--- config.mk ---
export PLATFORM = ihp-sg13g2
export DESIGN_NAME = baud_gen
export DESIGN_NICKNAME = d
export VERILOG_FILES = /design/src/rtl/baud_gen.sv
export SDC_FILE = /design/constraint.sdc
export NUM_CORES = 1
export LEC_CHECK = 0
export ABC_AREA = 1
export ABC_CLOCK_PERIOD_IN_PS = 2300
export BUFFER_PORTS_ARGS = -buffer_cell sg13g2_buf_2
export CAP_MARGIN = 20
export CORE_MARGIN = 24
export CORE_UTILIZATION = 46
export CTS_BUF_LIST = sg13g2_buf_16
export CTS_CLUSTER_SIZE = 7
export DETAILED_ROUTE_END_ITERATION = 16
export SLEW_MARGIN = 20
export SYNTH_ARGS = -nofsm -noshare
export SYNTH_HDL_FRONTEND = slang
export SYNTH_SLANG_ARGS = --single-unit
--- constraint.sdc ---
create_clock -name clk -period 2.3 [get_ports clk]
set_clock_uncertainty 0.2 [all_clocks]
set_input_delay 0.23 -clock clk [delete_from_list [all_inputs] [get_ports clk]]
set_output_delay 0.23 -clock clk [all_outputs]
set_load 0.02 [all_outputs]
--- src/rtl/baud_gen.sv ---
// Fractional-N baud rate generator.
// Produces an oversample tick every div_int + div_frac/2^FRAC_W clocks on
// average, a baud tick every OSR oversample ticks, and a baud square wave.
// Each interval length is fixed when the interval starts. A phase accumulator
// stretches an interval by one clock whenever the fractional sum carries.
module baud_gen #(
  parameter int CNT_W  = 20,
  parameter int FRAC_W = 4,
  parameter int OSR    = 16
) (
  input  logic                      clk,
  input  logic                      rstn,
  input  logic                      en,
  input  logic [CNT_W-1:0]          div_int,
  input  logic [FRAC_W-1:0]         div_frac,
  input  logic                      load,
  input  logic                      sync,
  output logic                      os_tick,
  output logic                      baud_tick,
  output logic                      baud_clk,
  output logic [$clog2(OSR)-1:0]    os_count,
  output logic                      div_err
);

  localparam int OS_W = $clog2(OSR);

  localparam logic [0:0] S_IDLE = 1'b0;
  localparam logic [0:0] S_RUN  = 1'b1;

  localparam logic [CNT_W-1:0]  CNT_ZERO  = {CNT_W{1'b0}};
  localparam logic [CNT_W-1:0]  CNT_ONE   = CNT_W'(1);
  localparam logic [CNT_W-1:0]  DIV_MIN   = CNT_W'(2);
  localparam logic [CNT_W-1:0]  DIV_RST   = CNT_W'(20);
  localparam logic [FRAC_W-1:0] FRAC_ZERO = {FRAC_W{1'b0}};
  localparam logic [OS_W-1:0]   OS_ZERO   = {OS_W{1'b0}};
  localparam logic [OS_W-1:0]   OS_ONE    = OS_W'(1);
  localparam logic [OS_W-1:0]   OS_LAST   = OS_W'(OSR - 1);

  // State registers
  logic [0:0]        r_state;
  logic [CNT_W-1:0]  r_act_int,  r_pend_int;
  logic [FRAC_W-1:0] r_act_frac, r_pend_frac;
  logic [CNT_W-1:0]  r_cnt;
  logic [CNT_W-1:0]  r_per_m1;
  logic [FRAC_W-1:0] r_acc;
  logic [OS_W-1:0]   r_os_count;
  logic              r_os_tick, r_baud_tick, r_baud_clk, r_div_err;

  // Next-state values
  logic [0:0]        w_nx_state;
  logic [CNT_W-1:0]  w_nx_act_int,  w_nx_pend_int;
  logic [FRAC_W-1:0] w_nx_act_frac, w_nx_pend_frac;
  logic [CNT_W-1:0]  w_nx_cnt, w_nx_per_m1;
  logic [FRAC_W-1:0] w_nx_acc;
  logic [OS_W-1:0]   w_nx_os;
  logic              w_nx_os_tick, w_nx_baud_tick, w_nx_baud_clk, w_nx_div_err;

  // Interval-start arithmetic. A restart (leaving IDLE, or sync) begins from
  // zero phase with the active divisor. A natural interval boundary applies
  // the pending divisor and carries the accumulated phase forward.
  logic              w_restart;
  logic [CNT_W-1:0]  w_st_int;
  logic [FRAC_W-1:0] w_st_frac;
  logic [FRAC_W-1:0] w_st_acc;
  logic [FRAC_W:0]   w_sum;
  logic [CNT_W-1:0]  w_per_m1;
  logic              w_act_ok, w_pend_ok;

  assign w_restart = (r_state == S_IDLE) || sync;
  assign w_st_int  = w_restart ? r_act_int  : r_pend_int;
  assign w_st_frac = w_restart ? r_act_frac : r_pend_frac;
  assign w_st_acc  = w_restart ? FRAC_ZERO  : r_acc;
  assign w_sum     = {1'b0, w_st_acc} + {1'b0, w_st_frac};
  // P-1 = div_int - 1 + carry. This stays within CNT_W bits even when
  // P = 2^CNT_W, so the terminal compare never overflows.
  assign w_per_m1  = w_sum[FRAC_W] ? w_st_int : (w_st_int - CNT_ONE);
  assign w_act_ok  = (r_act_int  >= DIV_MIN);
  assign w_pend_ok = (r_pend_int >= DIV_MIN);

  // Next-state logic: en=0 beats sync, sync beats tick and divisor application.
  always_comb begin
    w_nx_state     = r_state;
    w_nx_act_int   = r_act_int;
    w_nx_act_frac  = r_act_frac;
    w_nx_pend_int  = r_pend_int;
    w_nx_pend_frac = r_pend_frac;
    w_nx_cnt       = r_cnt;
    w_nx_per_m1    = r_per_m1;
    w_nx_acc       = r_acc;
    w_nx_os        = r_os_count;
    w_nx_os_tick   = 1'b0;
    w_nx_baud_tick = 1'b0;
    w_nx_div_err   = 1'b0;
    case (r_state)
      S_IDLE: begin
        if (en && w_act_ok) begin
          w_nx_state  = S_RUN;
          w_nx_cnt    = CNT_ZERO;
          w_nx_os     = OS_ZERO;
          w_nx_per_m1 = w_per_m1;
          w_nx_acc    = w_sum[FRAC_W-1:0];
          // A load on the start edge only affects the following interval.
          if (load) begin
            w_nx_pend_int  = div_int;
            w_nx_pend_frac = div_frac;
          end else begin
            w_nx_pend_int  = r_pend_int;
            w_nx_pend_frac = r_pend_frac;
          end
        end else begin
          w_nx_div_err = en && !w_act_ok;
          if (load) begin
            w_nx_act_int   = div_int;
            w_nx_act_frac  = div_frac;
            w_nx_pend_int  = div_int;
            w_nx_pend_frac = div_frac;
          end else begin
            w_nx_act_int   = r_act_int;
            w_nx_act_frac  = r_act_frac;
          end
        end
      end
      S_RUN: begin
        if (!en) begin
          w_nx_state = S_IDLE;
          w_nx_cnt   = CNT_ZERO;
          w_nx_os    = OS_ZERO;
          w_nx_acc   = FRAC_ZERO;
        end else if (sync) begin
          w_nx_cnt    = CNT_ZERO;
          w_nx_os     = OS_ZERO;
          w_nx_per_m1 = w_per_m1;
          w_nx_acc    = w_sum[FRAC_W-1:0];
        end else if (r_cnt == r_per_m1) begin
          w_nx_os_tick   = 1'b1;
          w_nx_baud_tick = (r_os_count == OS_LAST);
          w_nx_os        = (r_os_count == OS_LAST) ? OS_ZERO : (r_os_count + OS_ONE);
          w_nx_cnt       = CNT_ZERO;
          w_nx_act_int   = r_pend_int;
          w_nx_act_frac  = r_pend_frac;
          // An unusable pending divisor stops the generator; div_err follows.
          if (w_pend_ok) begin
            w_nx_per_m1 = w_per_m1;
            w_nx_acc    = w_sum[FRAC_W-1:0];
          end else begin
            w_nx_state = S_IDLE;
            w_nx_os    = OS_ZERO;
            w_nx_acc   = FRAC_ZERO;
          end
        end else begin
          w_nx_cnt = r_cnt + CNT_ONE;
        end
        if (load) begin
          w_nx_pend_int  = div_int;
          w_nx_pend_frac = div_frac;
        end else begin
          w_nx_pend_int  = r_pend_int;
          w_nx_pend_frac = r_pend_frac;
        end
      end
      default: begin
        w_nx_state = S_IDLE;
        w_nx_cnt   = CNT_ZERO;
        w_nx_os    = OS_ZERO;
        w_nx_acc   = FRAC_ZERO;
      end
    endcase
    w_nx_baud_clk = (w_nx_state == S_RUN) && !w_nx_os[OS_W-1];
  end

  // State and output registers with asynchronous reset.
  always_ff @(posedge clk or negedge rstn) begin
    if (!rstn) begin
      r_state     <= S_IDLE;
      r_act_int   <= DIV_RST;
      r_act_frac  <= FRAC_ZERO;
      r_pend_int  <= DIV_RST;
      r_pend_frac <= FRAC_ZERO;
      r_cnt       <= CNT_ZERO;
      r_per_m1    <= CNT_ZERO;
      r_acc       <= FRAC_ZERO;
      r_os_count  <= OS_ZERO;
      r_os_tick   <= 1'b0;
      r_baud_tick <= 1'b0;
      r_baud_clk  <= 1'b0;
      r_div_err   <= 1'b0;
    end else begin
      r_state     <= w_nx_state;
      r_act_int   <= w_nx_act_int;
      r_act_frac  <= w_nx_act_frac;
      r_pend_int  <= w_nx_pend_int;
      r_pend_frac <= w_nx_pend_frac;
      r_cnt       <= w_nx_cnt;
      r_per_m1    <= w_nx_per_m1;
      r_acc       <= w_nx_acc;
      r_os_count  <= w_nx_os;
      r_os_tick   <= w_nx_os_tick;
      r_baud_tick <= w_nx_baud_tick;
      r_baud_clk  <= w_nx_baud_clk;
      r_div_err   <= w_nx_div_err;
    end
  end

  assign os_tick   = r_os_tick;
  assign baud_tick = r_baud_tick;
  assign baud_clk  = r_baud_clk;
  assign os_count  = r_os_count;
  assign div_err   = r_div_err;

endmodule

==> results of run 1 <==
## flip-flops by register name, summed over array words and instances, names as in the netlist
register / cells
os_tick: 1
baud_tick: 1
r_pend_int: 20
os_count: 4
r_cnt: 20
div_err: 1
r_act_int: 20
r_per_m1: 20
r_act_frac: 4
r_pend_frac: 4
r_state: 1
baud_clk: 1
r_acc: 4
## Yosys cell counts, types with 2 or more instances
cell type | count | share of area
a21o_1 | 13 | 0.017
a21oi_1 | 56 | 0.052
a21oi_2 | 2 | 0.0030
a22oi_1 | 21 | 0.023
buf_1 | 26 | 0.019
buf_2 | 2 | 0.0019
buf_8 | 2 | 0.0048
dfrbpq_1 | 101 | 0.51
inv_1 | 91 | 0.051
inv_2 | 2 | 0.0015
nand2_1 | 84 | 0.062
nand2_2 | 7 | 0.0078
nand2b_1 | 10 | 0.0093
nand3_1 | 19 | 0.018
nand3b_1 | 2 | 0.0026
nand4_1 | 13 | 0.014
nor2_1 | 91 | 0.068
nor2b_1 | 8 | 0.0074
nor3_1 | 21 | 0.020
nor3_2 | 2 | 0.0033
nor4_1 | 8 | 0.0089
o21ai_1 | 67 | 0.062
or2_1 | 4 | 0.0037
xnor2_1 | 14 | 0.021
xor2_1 | 3 | 0.0045
## where the power goes
group	switching, mW	internal [mW]
Sequential	0.126	2.81
Combinational	0.503	0.337
Clock	0.536	1.08
Total	1.17	4.23
## stage by stage
step / TNS, ps / std cells / worst slack (ps)
after global routing: -51.8 / 801 / -23.1
after CTS: 0 / 798 / 145
after detailed placement: 0 / 746 / 134
final: 0 / 801 / 140
after floorplan: 0 / 675 / 235
after global placement: 0 / 746 / 170
## worst paths after layout
check / end / slack (ps) / depth (start not counted)
worst max-delay path: r_per_m1[9] / 140 / 17
worst min-delay path: r_pend_int[18] / 20 / 3
min in group asynchronous: r_pend_int[9] / 50 / 1
worst max register to register: r_per_m1[9] / 140 / 17
worst min register to register: r_per_m1[17] / 110 / 2
max in group asynchronous: r_act_int[14] / 1180 / 4
## per-layer routing
| metal | share of wire | wire length, um | track usage |
|---|---|---|---|
| Metal4 | 0.039 | 734 | 0.00276 |
| Metal5 | 0 | 0 | 0 |
| Metal3 | 0.45 | 8490 | 0.113 |
| Metal2 | 0.51 | 9540 | 0.171 |
## area by class of cell
| type | instances | share of cell area |
|---|---|---|
| Sequential cell | 101 | 0.425 |
| Multi-Input combinational cell | 449 | 0.348 |
| Timing Repair Buffer | 128 | 0.109 |
| Clock buffer | 17 | 0.0663 |
| Inverter | 95 | 0.0465 |
| Clock inverter | 11 | 0.00514 |
## timing repair
action	CTS	global route
gates resized for setup	0	5
hold buffers	24	0
hold endpoints to repair	24	0
setup endpoints to repair	0	13
setup buffers	0	3
## kinds of logic after synthesis
logic type,Yosys count,synth area share
simple gates,273,0.230
compound gates,159,0.157
buf+inv,125,0.0812
flops,101,0.506
xor+xnor,17,0.0253
## worst max-delay path: cells and delay by family (launching register included)
kind,cells,cell delay [ps]
AO/OA/AOI/OAI,1,80
buffers and inverters,3,250
flip-flops,1,240
AND/OR/NAND/NOR,13,1230
==> summary.txt, run 1 <==
Initial Util: 0.480
Synth Flop Type: dfrbpq_1
Final WL: 18.8 mm
Crit path largest cell delay: 240 ps
Die height: 194 um
N_taps: 0
Fill cells: 1,112
Worst-skew pair later-pin latency: 220 ps
Total grt overflow: 0
Number of global-route vias before repair: 4,941
Largest net degree at the start of global routing: 17
CTS Root Cell: buf_16
Post-route DRC violation count: 0
Core box area: 20,300 um2
Total Die Area: 37,500 um2
Max_cap viols: 0
Slowest CP cell: dfrbpq_1
Vias/cell: 6.08
Worst hold margin: 22.5 ps
Reg2reg start: r_state
Clock buffer depth: 2
CP max FO: 8
Failing checks: max-fanout violations
GPL Wtd Cong: 0.470
Final design utilization: 0.572
Antenna cells: 0
Final Cell Area: 11,600 um2
Worst path cell trace: inv_8 > nor2_2 > nand2_2 > nand3_1 > nand2_2 > nand2_2 > nand2_2 > nand2_2 > nand4_1 > nor3_2 > buf_1 > nand3_1 > inv_1 > nand2_1 > nor2_1 > nor2_1 > a22oi_1
Most frequent cells in the layout: 101 x inv_1, 101 x dfrbpq_1, 91 x nor2_1, 83 x nand2_1, 67 x o21ai_1
Sequential cell area: 4950 um2
CP endpoint kind: flop
H-tree depth: 4
Pins over their slew limit: 0
Drt first pass iters: 4
First-pass GRT wire length: 30.1 mm
Antenna-violating nets left: 0
Seq/Total Area, Yosys: 0.506
Ys Warns: 1
Worst EP arrival: 2040 ps
Synthesized area per cell: 14.5 um2
Clock-pin slew on the worst setup and hold paths: 30 ps
Placed wire-length estimate: 14.7 mm
Syn Inst Count: 675
Multi-input gate area: 4060 um2
Worst EP required: 2180 ps
Syn nets: 704
Crit path kind: flop to flop
Fmax: 463 MHz
Sink Count: 101
Pwr/cell area: 463 nW/um2
Worst setup path startpoint: r_state
Final hold vios: 0
Initial antenna violation count: 0
Minimum clock period: 2160 ps
Most frequent CP cell: nand2_2
DR vias: 4,871
Status: finished, violations left
Worst-Margin Slew: 294 ps
Slew Limit Headroom: 0.883
Placed inst area: 10,400 um2
CP Launch Type: flop
Setup violators final: 0
P_leak: 613 nW
Core Rows: 37
Final Power: 5.39 mW
Die span in x: 194 um
IO Pins: 37
WL per Instance: 23.4 um
I/O Buffers: 36
CTS tree: done
Peak VDD IR: 0.00737 V
Drt initial violations: 278
Max-fanout violation count: 1
TritonCTS Buffers: 17
Min-delay src: div_int[18]
Nets: 821
Library cells used by synthesis: 31
Global Route Usage Sum: 0.0699
FF+latch count, synth: 101
Post-Syn Area: 9770 um2
Area growth from synthesis to layout: 19.1%
Part of the cycle the worst path needs: 0.939
Min-delay worst type: input port to flop
Fraction of layout instances using a drive strength above 1: 0.102
Note: power is estimated with default switching activity, not from simulation.
==> run 2: changes to the inputs <==
--- a/config.mk
+++ b/config.mk
@@ -5,10 +5,10 @@
 export SDC_FILE = /design/constraint.sdc
 export NUM_CORES = 1
 export LEC_CHECK = 0
-export ABC_AREA = 1
 export ABC_CLOCK_PERIOD_IN_PS = 2300
 export BUFFER_PORTS_ARGS = -buffer_cell sg13g2_buf_2
 export CAP_MARGIN = 20
+export CORE_ASPECT_RATIO = 0.5
 export CORE_MARGIN = 24
 export CORE_UTILIZATION = 46
 export CTS_BUF_LIST = sg13g2_buf_16
==> summary.txt, run 2 <==
Logic pwr share: 0.120 (-0.036)
CTS tree: done
Share of the synthesized area in the top cell type: 0.470 (-0.0362)
Fraction of layout instances using a drive strength above 1: 0.110 (+0.00806)
Fill cells: 1,157 (+4.0%)
Min-delay worst type: input port to flop
Pwr/cell area: 428 nW/um2 (-7.6%)
Nets: 672 (-18%)
Final WL: 18.7 mm (about the same)
Antenna-violating nets left: 0 (unchanged)
Most common cell after layout, fill and taps aside: dfrbpq_1
GPL Wtd Cong: 0.465 (-1.1%)
Worst-skew pair later-pin latency: 220 ps (about the same)
Seq/Total Area, Yosys: 0.470 (-0.0362)
Part of the cycle the worst path needs: 0.847 (-0.0924)
IO Pins: 37 (unchanged)
Worst EP required: 2190 ps (about the same)
Total grt overflow: 0 (unchanged)
Number of global-route vias before repair: 4,421 (-11%)
WL per Instance: 28.8 um (+23%)
Ys Warns: 1 (unchanged)
Min-delay src: div_int[7]
Switch share: 0.193 (-0.0228)
Most frequent cells in the layout: 101 x dfrbpq_1, 81 x mux2_1, 48 x nand2_1, 45 x buf_1, 44 x xnor2_1
Reg2Reg Setup Slack: 350 ps (+210 ps)
Die height: 155 um (-20%)
Area growth from synthesis to layout: 12.0%
Die span in x: 262 um (+35%)
Largest net degree at the start of global routing: 17 (unchanged)
N_taps: 0 (unchanged)
RR Endpoint: r_act_frac[1]
Hold path endpoint: r_pend_int[7]
Setup violators final: 0 (unchanged)
Worst-Margin Slew: 407 ps (+114 ps)
RSZ-0062 raised after global routing: false
TritonCTS Buffers: 17 (unchanged)
CTS Root Cell: buf_16
Synth Flop Type: dfrbpq_1
Max-fanout violation count: 1 (unchanged)
Most frequent CP cell: buf_1
Slowest CP cell: dfrbpq_1
Drt initial violations: 268 (-3.6%)
FF+latch count, synth: 101 (unchanged)
Crit path kind: flop to flop
Clock power frac: 0.321 (+0.021)
Post-route DRC violation count: 0 (unchanged)
Syn Inst Count: 557 (-17%)
Worst hold margin: 15.2 ps (-7.32 ps)
Total Die Area: 40,600 um2 (+8.1%)
Count leader, synth: dfrbpq_1
Post-CTS Setup Bufs: 0 (unchanged)
CP Launch Type: flop
Initial Util: 0.483 (+0.00231)
Crit path largest cell delay: 270 ps (+30 ps)
Library cells used by synthesis: 38 (+23%)
Drt first pass iters: 4 (unchanged)
Clock-pin slew on the worst setup and hold paths: 30 ps (about the same)
Global Route Usage Sum: 0.0620 (-0.00789)
Setup total negative slack: 0 ps (unchanged)
First-pass GRT wire length: 28.9 mm (-4.0%)
Commonest cells in the netlist: 101 x dfrbpq_1, 81 x mux2_1, 48 x nand2_1
Worst path depth: 8 (-9)
Top cell type by total area after synthesis: dfrbpq_1
CP max FO: 8 (unchanged)
Pins over their slew limit: 0 (unchanged)
Core Rows: 27 (-27%)
I/O Buffers: 36 (unchanged)
Vias/cell: 6.37 (+4.7%)
Worst EP arrival: 1840 ps (-200 ps)
Post-Syn Area: 10,500 um2 (+7.7%)
Int Pwr: 4.07 mW (-3.8%)
Sw power: 0.975 mW (-16%)
Antenna cells: 0 (unchanged)
P_leak: 704 nW (+15%)
Initial antenna violation count: 0 (unchanged)
Sink Count: 101 (unchanged)
Family with the most delay on the worst path: buffers and inverters
Final hold vios: 0 (unchanged)
Placed wire-length estimate: 14.5 mm (-1.2%)
Fmax: 514 MHz (+11%)
Reg power frac: 0.559 (+0.015)
Minimum clock period: 1950 ps (-213 ps)
Syn nets: 586 (-17%)
Clock buffer depth: 2 (unchanged)
Core box area: 21,800 um2 (+7.2%)
Worst path cell trace: nor2b_2 > buf_1 > buf_1 > nand2_1 > nor2_2 > a21o_2 > buf_1 > mux2_1
Failing checks: max-fanout violations
H-tree depth: 4 (unchanged)
Max_cap viols: 0 (unchanged)
Top post-synthesis cells by area: dfrbpq_1 47%, mux2_1 14%, xnor2_1 6.1%
Synthesized area per cell: 18.9 um2 (+31%)
Peak VDD IR: 0.0276 V (+270%)
Worst Path Buf+Inv: 3 (unchanged)
R2R depth: 8 (-9)
DR vias: 4,152 (-15%)
Reg2reg start: r_state
Status: finished, violations left
CP endpoint kind: flop
Slew Limit Headroom: 0.838 (-0.0453)
Hold depth: 2 (-1)
run 2: changes by cell type after synthesis, sizes merged, moves of 7 or more:
cell    previous run  this run
nand2             91        49
inv               95        13
xnor2             14        44
mux2               0        81
nand3             19        12
xor2               3        28
a22oi             21         7
nor2              92        40
o21ai             67        32
nor3              23        10
a21oi             58        20
and2               1        15
a21o              13         5
nand3b             2        10
run 2: metal layers:
layer | vias to the layer above | wire length [um] | track usage
Metal5 | - | 13 | 0
Metal1 | 2182 | - | -
Metal3 | 52 | 8910 | 0.109
Metal4 | 4 | 325 | 0
Metal2 | 1914 | 9500 | 0.142
run 2: area by class of cell:
type | instances | area (um2) | area share
clock buffers | 17 | 771 | 0.0655
clock inverters | 11 | 59.9 | 0.00508
inverters | 13 | 70.8 | 0.00601
multi-input cells | 409 | 4960 | 0.421
flip-flops and latches | 101 | 4950 | 0.420
repair buffers | 101 | 973 | 0.0826
run 2: cells by family (layout without fill, tap and decap cells):
family,count (synthesis),count (layout),share of synthesized area
simple gates,190,190,0.170
xor+xnor,72,72,0.0993
buf+inv,47,142,0.0585
flops,101,101,0.470
compound gates,66,66,0.0626
mux,81,81,0.140
run 2: worst max-delay path by stage:
stage / to / slack (ps) / from
floorplan: r_act_int[13] / 810 / r_act_int[17]
global placement: r_per_m1[9] / 410 / r_act_int[16]
detailed placement: r_per_m1[9] / 390 / r_act_int[16]
CTS: r_act_frac[1] / 380 / r_state
global route: r_act_frac[1] / 240 / r_state
finish: r_act_frac[1] / 350 / r_state
run 2: power by group through the flow:
stage	logic (mW)	registers (mW)	clock network [mW]
5_1_grt	0.669	2.85	1.70
4_1_cts	0.603	2.82	1.64
6_report	0.604	2.82	1.62
2_1_floorplan	0.470	2.78	0
3_5_place_dp	0.582	2.84	0
3_3_place_gp	0.571	2.83	0
run 2: worst reg2reg max path: stages (launching register included):
cell and delay (ps):
dfrbpq_1 270, nor2b_2 180, buf_1 150, buf_1 170, nand2_1 110, nor2_2 90
a21o_2 170, buf_1 260, mux2_1 220
run 2: timing repair:
item,CTS,global route
endpoints found under the hold margin,17,0
hold buffers,17,0
gates resized for setup,0,0
run 2: stage by stage:
step	util	setup slack [ps]	std cells	area [um2]	power, mW
after global placement	0.490	409	607	10700	3.41
after detailed placement	0.490	387	607	10700	3.42
final	0.540	353	652	11800	5.04
after CTS	0.540	380	652	11800	5.06
after floorplan	-	806	557	10500	3.25
after global routing	0.540	244	652	11800	5.21
